[config.mk]
export PLATFORM = ihp-sg13g2
export DESIGN_NAME = hp_pattern_target_flat
export DESIGN_NICKNAME = d
export VERILOG_FILES = /design/src/rtl/hp_pattern_target_if.sv /design/src/rtl/hp_pattern_target.sv /design/src/flat_wrapper.sv
export SDC_FILE = /design/constraint.sdc
export NUM_CORES = 2
export LEC_CHECK = 0
export BUFFER_PORTS_ARGS = -buffer_cell sg13g2_buf_4
export CORE_MARGIN = 20
export CORE_UTILIZATION = 45
export DETAILED_ROUTE_END_ITERATION = 16
export PLACE_DENSITY = 0.74
export SYNTH_ARGS = -nofsm -noshare
export SYNTH_HDL_FRONTEND = slang
export SYNTH_SLANG_ARGS = --single-unit
export TNS_END_PERCENT = 1
[constraint.sdc]
create_clock -name clk -period 4.44 [get_ports clk]
set_input_delay 0.444 -clock clk [delete_from_list [all_inputs] [get_ports clk]]
set_output_delay 0.444 -clock clk [all_outputs]
set_load 0.02 [all_outputs]
[src/rtl/hp_pattern_target_if.sv]
// hp_pattern_target_if: AXI4 HP bus bundle (AW/W/B/AR/R) between the kernel master
// and the pattern target.
interface hp_pattern_target_if #(
    parameter int unsigned HP_ADDR_WIDTH = 48,
    parameter int unsigned HP_DATA_WIDTH = 128
);
    localparam int unsigned STRB_W = HP_DATA_WIDTH / 8;

    logic [HP_ADDR_WIDTH-1:0] awaddr;
    logic [7:0]               awlen;
    logic [2:0]               awsize;
    logic [1:0]               awburst;
    logic                     awvalid;
    logic                     awready;

    logic [HP_DATA_WIDTH-1:0] wdata;
    logic [STRB_W-1:0]        wstrb;
    logic                     wlast;
    logic                     wvalid;
    logic                     wready;

    logic [1:0]               bresp;
    logic                     bvalid;
    logic                     bready;

    logic [HP_ADDR_WIDTH-1:0] araddr;
    logic [7:0]               arlen;
    logic [2:0]               arsize;
    logic [1:0]               arburst;
    logic                     arvalid;
    logic                     arready;

    logic [HP_DATA_WIDTH-1:0] rdata;
    logic [1:0]               rresp;
    logic                     rlast;
    logic                     rvalid;
    logic                     rready;

    modport master (
        output awaddr, awlen, awsize, awburst, awvalid,
        input  awready,
        output wdata, wstrb, wlast, wvalid,
        input  wready,
        input  bresp, bvalid,
        output bready,
        output araddr, arlen, arsize, arburst, arvalid,
        input  arready,
        input  rdata, rresp, rlast, rvalid,
        output rready
    );

    modport slave (
        input  awaddr, awlen, awsize, awburst, awvalid,
        output awready,
        input  wdata, wstrb, wlast, wvalid,
        output wready,
        output bresp, bvalid,
        input  bready,
        input  araddr, arlen, arsize, arburst, arvalid,
        output arready,
        output rdata, rresp, rlast, rvalid,
        input  rready
    );
endinterface

[src/rtl/hp_pattern_target.sv]
// hp_pattern_target: AXI4 HP slave that checks INCR write bursts against a per-DW
// arithmetic pattern and answers reads with it. HP_PATTERN_TARGET_STALL_EN enables cfg_stall.
module hp_pattern_target (
    input  logic                 clk,
    input  logic                 rstn,
    hp_pattern_target_if.slave   hp,
    input  logic [127:0]         cfg_start_value_i,
    input  logic [127:0]         cfg_stride_i,
    input  logic                 cfg_clear_i,
    input  logic [3:0]           cfg_stall_i,
    output logic [31:0]          stat_wr_beats_o,
    output logic [31:0]          stat_rd_beats_o,
    output logic [31:0]          stat_checksum_o,
    output logic [15:0]          stat_err_o
);
    localparam int unsigned DW_W   = 32;
    localparam int unsigned NUM_DW = 4;
    localparam int unsigned DATA_W = DW_W * NUM_DW;
    localparam int unsigned STRB_W = DATA_W / 8;

    typedef enum logic [1:0] {W_IDLE, W_DATA, W_RESP} w_state_e;
    typedef enum logic       {R_IDLE, R_DATA}         r_state_e;

    w_state_e          w_state_q, w_state_d;
    r_state_e          r_state_q, r_state_d;
    logic              awready_q, awready_d, wready_q, wready_d, bvalid_q, bvalid_d;
    logic [1:0]        bresp_q, bresp_d;
    logic [7:0]        awlen_q, awlen_d, wbeat_q, wbeat_d;
    logic              arready_q, arready_d, rvalid_q, rvalid_d, rlast_q, rlast_d;
    logic [1:0]        rresp_q, rresp_d;
    logic [7:0]        arlen_q, arlen_d, rbeat_q, rbeat_d;
    logic [DATA_W-1:0] wexp_q, wexp_d, rval_q, rval_d;
    logic [31:0]       wr_beats_q, wr_beats_d, rd_beats_q, rd_beats_d;
    logic [31:0]       checksum_q, checksum_d;
    logic [15:0]       err_q, err_d;
`ifdef HP_PATTERN_TARGET_STALL_EN
    logic [3:0]        wstall_q, wstall_d, rstall_q, rstall_d;
`endif

    logic w_fire, r_fire, w_len_hit, w_end, w_miss;
    logic unused_c;

    assign w_fire    = hp.wvalid && wready_q;
    assign r_fire    = rvalid_q && hp.rready;
    assign w_len_hit = (wbeat_q == awlen_q);
    assign w_end     = hp.wlast || w_len_hit;
`ifdef HP_PATTERN_TARGET_STALL_EN
    assign unused_c  = ^{hp.awaddr, hp.araddr};
`else
    assign unused_c  = ^{hp.awaddr, hp.araddr, cfg_stall_i};
`endif

    // Per-DW wrapping increment of the pattern.
    function automatic logic [DATA_W-1:0] step(input logic [DATA_W-1:0] v,
                                               input logic [DATA_W-1:0] s);
        logic [DATA_W-1:0] r;
        r = '0;
        for (int i = 0; i < NUM_DW; i++)
            r[i*DW_W +: DW_W] = v[i*DW_W +: DW_W] + s[i*DW_W +: DW_W];
        return r;
    endfunction

    function automatic logic [31:0] dw_sum(input logic [DATA_W-1:0] v);
        logic [31:0] r;
        r = '0;
        for (int i = 0; i < NUM_DW; i++) r = r + v[i*DW_W +: DW_W];
        return r;
    endfunction

    // Byte-masked compare of the incoming beat against the expected pattern.
    always_comb begin
        w_miss = 1'b0;
        for (int b = 0; b < STRB_W; b++)
            if (hp.wstrb[b] && (hp.wdata[b*8 +: 8] != wexp_q[b*8 +: 8])) w_miss = 1'b1;
    end

    always_comb begin
        w_state_d  = w_state_q;
        awready_d  = 1'b0;
        wready_d   = wready_q;
        bvalid_d   = bvalid_q;
        bresp_d    = bresp_q;
        awlen_d    = awlen_q;
        wbeat_d    = wbeat_q;
        wexp_d     = wexp_q;
        wr_beats_d = wr_beats_q;
        checksum_d = checksum_q;
        err_d      = err_q;
        r_state_d  = r_state_q;
        arready_d  = 1'b0;
        rvalid_d   = rvalid_q;
        rlast_d    = rlast_q;
        rresp_d    = rresp_q;
        arlen_d    = arlen_q;
        rbeat_d    = rbeat_q;
        rval_d     = rval_q;
        rd_beats_d = rd_beats_q;
`ifdef HP_PATTERN_TARGET_STALL_EN
        wstall_d   = wstall_q;
        rstall_d   = rstall_q;
`endif

        unique case (w_state_q)
            W_IDLE: begin
                awready_d = 1'b1;
                if (hp.awvalid && awready_q) begin
                    w_state_d = W_DATA;
                    awready_d = 1'b0;
                    wready_d  = 1'b1;
                    awlen_d   = hp.awlen;
                    wbeat_d   = '0;
                    bresp_d   = ((hp.awsize != 3'd4) || (hp.awburst != 2'd1)) ? 2'b10 : 2'b00;
                end
            end
            W_DATA: begin
                if (w_fire) begin
                    wbeat_d    = wbeat_q + 8'd1;
                    wexp_d     = step(wexp_q, cfg_stride_i);
                    wr_beats_d = wr_beats_q + 32'd1;
                    checksum_d = checksum_q + dw_sum(hp.wdata);
                    if (w_miss && (err_q != 16'hFFFF)) err_d = err_q + 16'd1;
                    // bresp_q carries the header error until the response is issued.
                    if (w_end) begin
                        w_state_d = W_RESP;
                        wready_d  = 1'b0;
                        bvalid_d  = 1'b1;
                        if (hp.wlast != w_len_hit) bresp_d = 2'b10;
                    end
`ifdef HP_PATTERN_TARGET_STALL_EN
                    else if (cfg_stall_i != 4'd0) begin
                        wready_d = 1'b0;
                        wstall_d = cfg_stall_i;
                    end
`endif
                end
`ifdef HP_PATTERN_TARGET_STALL_EN
                else if (!wready_q) begin
                    if (wstall_q <= 4'd1) wready_d = 1'b1;
                    else                  wstall_d = wstall_q - 4'd1;
                end
`endif
            end
            W_RESP: begin
                if (hp.bready) begin
                    w_state_d = W_IDLE;
                    bvalid_d  = 1'b0;
                    bresp_d   = 2'b00;
                    awready_d = 1'b1;
                end
            end
            default: w_state_d = W_IDLE;
        endcase

        unique case (r_state_q)
            R_IDLE: begin
                arready_d = 1'b1;
                if (hp.arvalid && arready_q) begin
                    r_state_d = R_DATA;
                    arready_d = 1'b0;
                    rvalid_d  = 1'b1;
                    arlen_d   = hp.arlen;
                    rbeat_d   = '0;
                    rlast_d   = (hp.arlen == 8'd0);
                    rresp_d   = ((hp.arsize != 3'd4) || (hp.arburst != 2'd1)) ? 2'b10 : 2'b00;
                end
            end
            R_DATA: begin
                if (r_fire) begin
                    rval_d     = step(rval_q, cfg_stride_i);
                    rd_beats_d = rd_beats_q + 32'd1;
                    if (rlast_q) begin
                        r_state_d = R_IDLE;
                        rvalid_d  = 1'b0;
                        rlast_d   = 1'b0;
                        rresp_d   = 2'b00;
                        arready_d = 1'b1;
                    end else begin
                        rbeat_d = rbeat_q + 8'd1;
                        rlast_d = (8'(rbeat_q + 8'd1) == arlen_q);
`ifdef HP_PATTERN_TARGET_STALL_EN
                        if (cfg_stall_i != 4'd0) begin
                            rvalid_d = 1'b0;
                            rstall_d = cfg_stall_i;
                        end
`endif
                    end
                end
`ifdef HP_PATTERN_TARGET_STALL_EN
                else if (!rvalid_q) begin
                    if (rstall_q <= 4'd1) rvalid_d = 1'b1;
                    else                  rstall_d = rstall_q - 4'd1;
                end
`endif
            end
            default: r_state_d = R_IDLE;
        endcase

        // Clear overrides any same-cycle beat's effect on pattern and statistics.
        if (cfg_clear_i) begin
            wexp_d     = cfg_start_value_i;
            rval_d     = cfg_start_value_i;
            wr_beats_d = '0;
            rd_beats_d = '0;
            checksum_d = '0;
            err_d      = '0;
        end
    end

    always_ff @(posedge clk or negedge rstn) begin
        if (!rstn) begin
            w_state_q  <= W_IDLE;
            r_state_q  <= R_IDLE;
            awready_q  <= 1'b0;
            wready_q   <= 1'b0;
            bvalid_q   <= 1'b0;
            bresp_q    <= 2'b00;
            awlen_q    <= '0;
            wbeat_q    <= '0;
            arready_q  <= 1'b0;
            rvalid_q   <= 1'b0;
            rlast_q    <= 1'b0;
            rresp_q    <= 2'b00;
            arlen_q    <= '0;
            rbeat_q    <= '0;
            wexp_q     <= '0;
            rval_q     <= '0;
            wr_beats_q <= '0;
            rd_beats_q <= '0;
            checksum_q <= '0;
            err_q      <= '0;
`ifdef HP_PATTERN_TARGET_STALL_EN
            wstall_q   <= '0;
            rstall_q   <= '0;
`endif
        end else begin
            w_state_q  <= w_state_d;
            r_state_q  <= r_state_d;
            awready_q  <= awready_d;
            wready_q   <= wready_d;
            bvalid_q   <= bvalid_d;
            bresp_q    <= bresp_d;
            awlen_q    <= awlen_d;
            wbeat_q    <= wbeat_d;
            arready_q  <= arready_d;
            rvalid_q   <= rvalid_d;
            rlast_q    <= rlast_d;
            rresp_q    <= rresp_d;
            arlen_q    <= arlen_d;
            rbeat_q    <= rbeat_d;
            wexp_q     <= wexp_d;
            rval_q     <= rval_d;
            wr_beats_q <= wr_beats_d;
            rd_beats_q <= rd_beats_d;
            checksum_q <= checksum_d;
            err_q      <= err_d;
`ifdef HP_PATTERN_TARGET_STALL_EN
            wstall_q   <= wstall_d;
            rstall_q   <= rstall_d;
`endif
        end
    end

    assign hp.awready      = awready_q;
    assign hp.wready       = wready_q;
    assign hp.bvalid       = bvalid_q;
    assign hp.bresp        = bresp_q;
    assign hp.arready      = arready_q;
    assign hp.rvalid       = rvalid_q;
    assign hp.rlast        = rlast_q;
    assign hp.rresp        = rresp_q;
    assign hp.rdata        = rval_q;
    assign stat_wr_beats_o = wr_beats_q;
    assign stat_rd_beats_o = rd_beats_q;
    assign stat_checksum_o = checksum_q;
    assign stat_err_o      = err_q;
endmodule
[src/flat_wrapper.sv]
// flat-port wrapper written by rule: the top's interface ports become plain ports
module hp_pattern_target_flat 
  (clk, rstn, cfg_start_value_i, cfg_stride_i, cfg_clear_i, cfg_stall_i, stat_wr_beats_o, stat_rd_beats_o, stat_checksum_o, stat_err_o, hp_awaddr, hp_awlen, hp_awsize, hp_awburst, hp_awvalid, hp_awready, hp_wdata, hp_wstrb, hp_wlast, hp_wvalid, hp_wready, hp_bresp, hp_bvalid, hp_bready, hp_araddr, hp_arlen, hp_arsize, hp_arburst, hp_arvalid, hp_arready, hp_rdata, hp_rresp, hp_rlast, hp_rvalid, hp_rready);
  hp_pattern_target_if hp_i ();
  input  logic clk;
  input  logic rstn;
  input  logic [127:0] cfg_start_value_i;
  input  logic [127:0] cfg_stride_i;
  input  logic cfg_clear_i;
  input  logic [3:0] cfg_stall_i;
  output logic [31:0] stat_wr_beats_o;
  output logic [31:0] stat_rd_beats_o;
  output logic [31:0] stat_checksum_o;
  output logic [15:0] stat_err_o;
  input wire logic [$bits(hp_i.awaddr)-1:0] hp_awaddr;
  input wire logic [$bits(hp_i.awlen)-1:0] hp_awlen;
  input wire logic [$bits(hp_i.awsize)-1:0] hp_awsize;
  input wire logic [$bits(hp_i.awburst)-1:0] hp_awburst;
  input wire logic [$bits(hp_i.awvalid)-1:0] hp_awvalid;
  output wire logic [$bits(hp_i.awready)-1:0] hp_awready;
  input wire logic [$bits(hp_i.wdata)-1:0] hp_wdata;
  input wire logic [$bits(hp_i.wstrb)-1:0] hp_wstrb;
  input wire logic [$bits(hp_i.wlast)-1:0] hp_wlast;
  input wire logic [$bits(hp_i.wvalid)-1:0] hp_wvalid;
  output wire logic [$bits(hp_i.wready)-1:0] hp_wready;
  output wire logic [$bits(hp_i.bresp)-1:0] hp_bresp;
  output wire logic [$bits(hp_i.bvalid)-1:0] hp_bvalid;
  input wire logic [$bits(hp_i.bready)-1:0] hp_bready;
  input wire logic [$bits(hp_i.araddr)-1:0] hp_araddr;
  input wire logic [$bits(hp_i.arlen)-1:0] hp_arlen;
  input wire logic [$bits(hp_i.arsize)-1:0] hp_arsize;
  input wire logic [$bits(hp_i.arburst)-1:0] hp_arburst;
  input wire logic [$bits(hp_i.arvalid)-1:0] hp_arvalid;
  output wire logic [$bits(hp_i.arready)-1:0] hp_arready;
  output wire logic [$bits(hp_i.rdata)-1:0] hp_rdata;
  output wire logic [$bits(hp_i.rresp)-1:0] hp_rresp;
  output wire logic [$bits(hp_i.rlast)-1:0] hp_rlast;
  output wire logic [$bits(hp_i.rvalid)-1:0] hp_rvalid;
  input wire logic [$bits(hp_i.rready)-1:0] hp_rready;
  assign hp_i.awaddr = hp_awaddr;
  assign hp_i.awlen = hp_awlen;
  assign hp_i.awsize = hp_awsize;
  assign hp_i.awburst = hp_awburst;
  assign hp_i.awvalid = hp_awvalid;
  assign hp_awready = hp_i.awready;
  assign hp_i.wdata = hp_wdata;
  assign hp_i.wstrb = hp_wstrb;
  assign hp_i.wlast = hp_wlast;
  assign hp_i.wvalid = hp_wvalid;
  assign hp_wready = hp_i.wready;
  assign hp_bresp = hp_i.bresp;
  assign hp_bvalid = hp_i.bvalid;
  assign hp_i.bready = hp_bready;
  assign hp_i.araddr = hp_araddr;
  assign hp_i.arlen = hp_arlen;
  assign hp_i.arsize = hp_arsize;
  assign hp_i.arburst = hp_arburst;
  assign hp_i.arvalid = hp_arvalid;
  assign hp_arready = hp_i.arready;
  assign hp_rdata = hp_i.rdata;
  assign hp_rresp = hp_i.rresp;
  assign hp_rlast = hp_i.rlast;
  assign hp_rvalid = hp_i.rvalid;
  assign hp_i.rready = hp_rready;
  hp_pattern_target u_core (.clk(clk), .rstn(rstn), .hp(hp_i), .cfg_start_value_i(cfg_start_value_i), .cfg_stride_i(cfg_stride_i), .cfg_clear_i(cfg_clear_i), .cfg_stall_i(cfg_stall_i), .stat_wr_beats_o(stat_wr_beats_o), .stat_rd_beats_o(stat_rd_beats_o), .stat_checksum_o(stat_checksum_o), .stat_err_o(stat_err_o));
endmodule
==> flow_metrics.py <==
metrics = {
    "sta": {
        "tns_ns": 0,
        "slew_violations": 0,
        "tightest_slew_ns": 0.665,
        "finalCritPeriodShare_pct": 91.4,
        "setup_viol": 0,
        "whs_ns": 0.268,
        "clock_skew_ns": 0.0121,
        "slew_headroom_pct": 73.5,
        "rsz0062_at_grt": "no",
        "max_freq_mhz": 247,
        "fin_crit_ns": 4.06,
        "hold_viol": 0,
        "setup_slack_ns": 0.383,
        "drv_fanout": 0,
    },
    "placement": {
        "place.gp.congestion": 0.626,
        "pre_cts_ws_ns": 0.154,
        "port_buffers": 682,
        "place_inst": 5181,
        "dp_hpwl_um": 151000,
    },
    "worst_setup_path": {
        "slowest_delay_ns": 0.31,
        "worst_ep_required_time_ns": 4.62,
        "critPathMaxFanout": 7,
        "cp_num_buf_inv": 0,
        "crit_chain": "a22oi_1 -> nor3_1 -> o21ai_1 -> a21oi_1 -> a221oi_1 -> o21ai_1 -> a22oi_1 -> nor3_1 -> nor4_1 -> nor3_1 -> or4_1 -> a21o_1 -> a22oi_1 -> nor4_1 -> a221oi_1 -> nor2_1 -> a21oi_1 -> nor2_1 -> a21o_1 -> o21ai_1 -> xor2_1 -> nor2_1 -> xor2_1 -> mux2_1",
        "path_delay_family": "simple AND/OR/NAND/NOR gates",
        "critPathKind": "register to register",
        "slowest_stage": "nor3_1",
        "worst_ep_arrival_time_ns": 4.24,
        "startpoint_type": "register",
        "end_kind": "register",
    },
    "routing": {
        "wl_per_cell_um": 33.6,
        "routed_wl_um": 176000,
        "drc_errors": 0,
        "dr.first_iter.drc_count": 1846,
        "ant_nets": 0,
        "viasPerCell": 6.19,
        "vias": 32500,
        "dr.pass1.iters": 5,
    },
    "clock_tree": {
        "postCtsHoldBufs": 0,
        "cts_made_buffers": 61,
        "clock-root-buffer": "buf_16",
        "postCtsSetupRepairBufs": 0,
        "cts_tree": "built",
        "clk_pin_slew_ns": 0.03,
        "clockBufferDepth": 3,
        "clk-insertion-delay-late_ns": 0.30,
        "cts_max_level": 3,
        "clock_sinks": 411,
        "post_cts_resized": 0,
    },
    "grt": {
        "grt-ovfl-total": 0,
        "track_usage_pct": 12.4,
        "grt_max_degree": 9,
        "grt_pass1_wl_um": 253000,
        "grt_pass1_vias": 32200,
        "antenna_found_initial": 0,
    },
    "floorplan": {
        "taps": 0,
        "die_x_um": 423,
        "rows": 100,
        "start_util_pct": 45.6,
        "dieHeight_um": 423,
        "core_area_um2": 145000,
        "io_pins": 785,
        "dieArea_um2": 179000,
    },
    "logic_synthesis": {
        "synth-seq-area-share_pct": 30.5,
        "ys_warn_count": 1,
        "syn_inst": 4885,
        "syn_area_um2": 66000,
        "synth-seq-cells": 411,
        "ys.flop_type": "dfrbpq_1",
        "avgSynthCellArea_um2": 13.5,
        "synth.distinct_cells": 36,
    },
    "job": {
        "max_cap_violations": 0,
    },
    "cells_and_area": {
        "seqCellArea_um2": 20100,
        "fin_cells": 5248,
        "antennaDiodeCount": 0,
        "drive_gt1_share_pct": 14.8,
        "multi_input_area_um2": 40000,
        "final_nets": 5779,
        "nFillCells": 8171,
        "post-route-util_pct": 52.4,
        "syn_to_final_growth_pct": 14.8,
    },
    "outcome": {
        "run_status": "complete, no violations",
    },
    "pwr": {
        "p_leak_nw": 4820,
        "p_per_area_nw_per_um2": 185,
        "irDropWorstVdd_mv": 7.56,
    },
    "worst_hold_path": {
        "holdCritPathClass": "register to register",
    },
}
[synth_stat cells (2+ instances only)]
cell type / n / area share, %
nand2_1: 450 / 5.0
a21o_1: 90 / 1.7
o21ai_1: 319 / 4.4
nor2b_1: 35 / 0.48
buf_1: 555 / 6.1
mux2_1: 253 / 7.0
nor3_1: 73 / 1.0
xnor2_1: 735 / 16
and3_1: 39 / 0.75
nand3_1: 118 / 1.6
nand2b_1: 50 / 0.69
dfrbpq_1: 411 / 31
and2_1: 88 / 1.2
xor2_1: 182 / 4.0
nor3_2: 5 / 0.12
or3_1: 24 / 0.46
buf_2: 29 / 0.40
a21oi_1: 298 / 4.1
buf_8: 9 / 0.32
a21oi_2: 11 / 0.24
nand3b_1: 26 / 0.50
and4_1: 7 / 0.15
nor4_1: 22 / 0.36
nand4_1: 65 / 1.1
or4_1: 8 / 0.18
or2_1: 76 / 1.0
inv_1: 192 / 1.6
nor2_1: 595 / 6.5
nand2_2: 2 / 0.033
nor2_2: 9 / 0.15
buf_4: 16 / 0.35
a22oi_1: 45 / 0.74
a221oi_1: 45 / 0.99
[routing by layer]
layer	GRT usage, %	up-vias	wire length [µm]
Metal5	0	-	3
Metal4	0.432	2	6260
Metal3	21.3	807	83100
Metal2	28.7	14900	86900
Metal1	-	16800	-
[placed cells by master (no fill, tap or decap), types with 8 or more instances in the layout]
| master | n |
|---|---|
| a21o_1 | 90 |
| a21oi_1 | 298 |
| a21oi_2 | 11 |
| a221oi_1 | 45 |
| a22oi_1 | 45 |
| and2_1 | 88 |
| and3_1 | 39 |
| buf_1 | 221 |
| buf_16 | 65 |
| buf_4 | 682 |
| dfrbpq_1 | 411 |
| inv_1 | 193 |
| mux2_1 | 253 |
| nand2_1 | 450 |
| nand2b_1 | 50 |
| nand3_1 | 118 |
| nand3b_1 | 26 |
| nand4_1 | 65 |
| nor2_1 | 595 |
| nor2_2 | 9 |
| nor2b_1 | 35 |
| nor3_1 | 73 |
| nor4_1 | 22 |
| o21ai_1 | 319 |
| or2_1 | 76 |
| or3_1 | 24 |
| or4_1 | 8 |
| xnor2_1 | 735 |
| xor2_1 | 182 |
[cells by family after synthesis]
logic type      synth area share [%]
simple gates                    21.4
compound gates                  12.2
flops                           30.5
other cells                   0.0110
mux                             6.96
xor+xnor                        20.2
buf+inv                         8.76
[registers in the layout (all words and copies together) (netlist names), 2 cells and up]
signal,cells
u_core.stat_wr_beats_o,32
u_core.wbeat_q,8
u_core.awlen_q,8
u_core.hp.rdata,128
u_core.stat_rd_beats_o,32
u_core.arlen_q,8
u_core.stat_err_o,16
u_core.stat_checksum_o,32
u_core.rbeat_q,8
u_core.w_state_q,2
u_core.wexp_q,128
[where the power goes]
part | internal [mW] | switching (mW) | total [mW]
registers | 5.62 | 0.469 | 6.09
clock network | 2.13 | 1.21 | 3.34
logic | 2.15 | 2.40 | 4.55
total | 9.90 | 4.08 | 14.0
[stage by stage]
stage | total power [mW] | area [µm²]
floorplan | 9.31 | 66000
global placement | 10.5 | 72800
detailed placement | 10.6 | 72800
CTS | 14.0 | 75700
global route | 14.6 | 75700
finish | 14.0 | 75700
[cell type report]
class,instances,area share (%)
clock buffers,65,3.89
flip-flops and latches,411,26.6
multi-input cells,3672,52.9
clock inverters,2,0.0216
inverters,192,1.38
tie cells,2,0.0192
repair buffers,904,15.2
[worst paths after layout]
check / from / to / slack [ns] / cells past startpoint
setup / recovery: u_core.wexp_q[33]$_DFFE_PN0P_ / u_core.wexp_q[62]$_DFFE_PN0P_ / 0.38 / 24
hold / removal: u_core.w_state_q[1]$_DFFE_PN0P_ / u_core.w_state_q[0]$_DFFE_PN0P_ / 0.27 / 1
setup reg to reg: u_core.wexp_q[33]$_DFFE_PN0P_ / u_core.wexp_q[62]$_DFFE_PN0P_ / 0.38 / 24
hold reg to reg: u_core.w_state_q[1]$_DFFE_PN0P_ / u_core.w_state_q[0]$_DFFE_PN0P_ / 0.27 / 1
max in group asynchronous: rstn / u_core.hp.rdata[82]$_DFFE_PN0P_ / 2.84 / 6
min in group asynchronous: rstn / u_core.wexp_q[48]$_DFFE_PN0P_ / 0.58 / 2
Power figures use the tool's default switching activity.
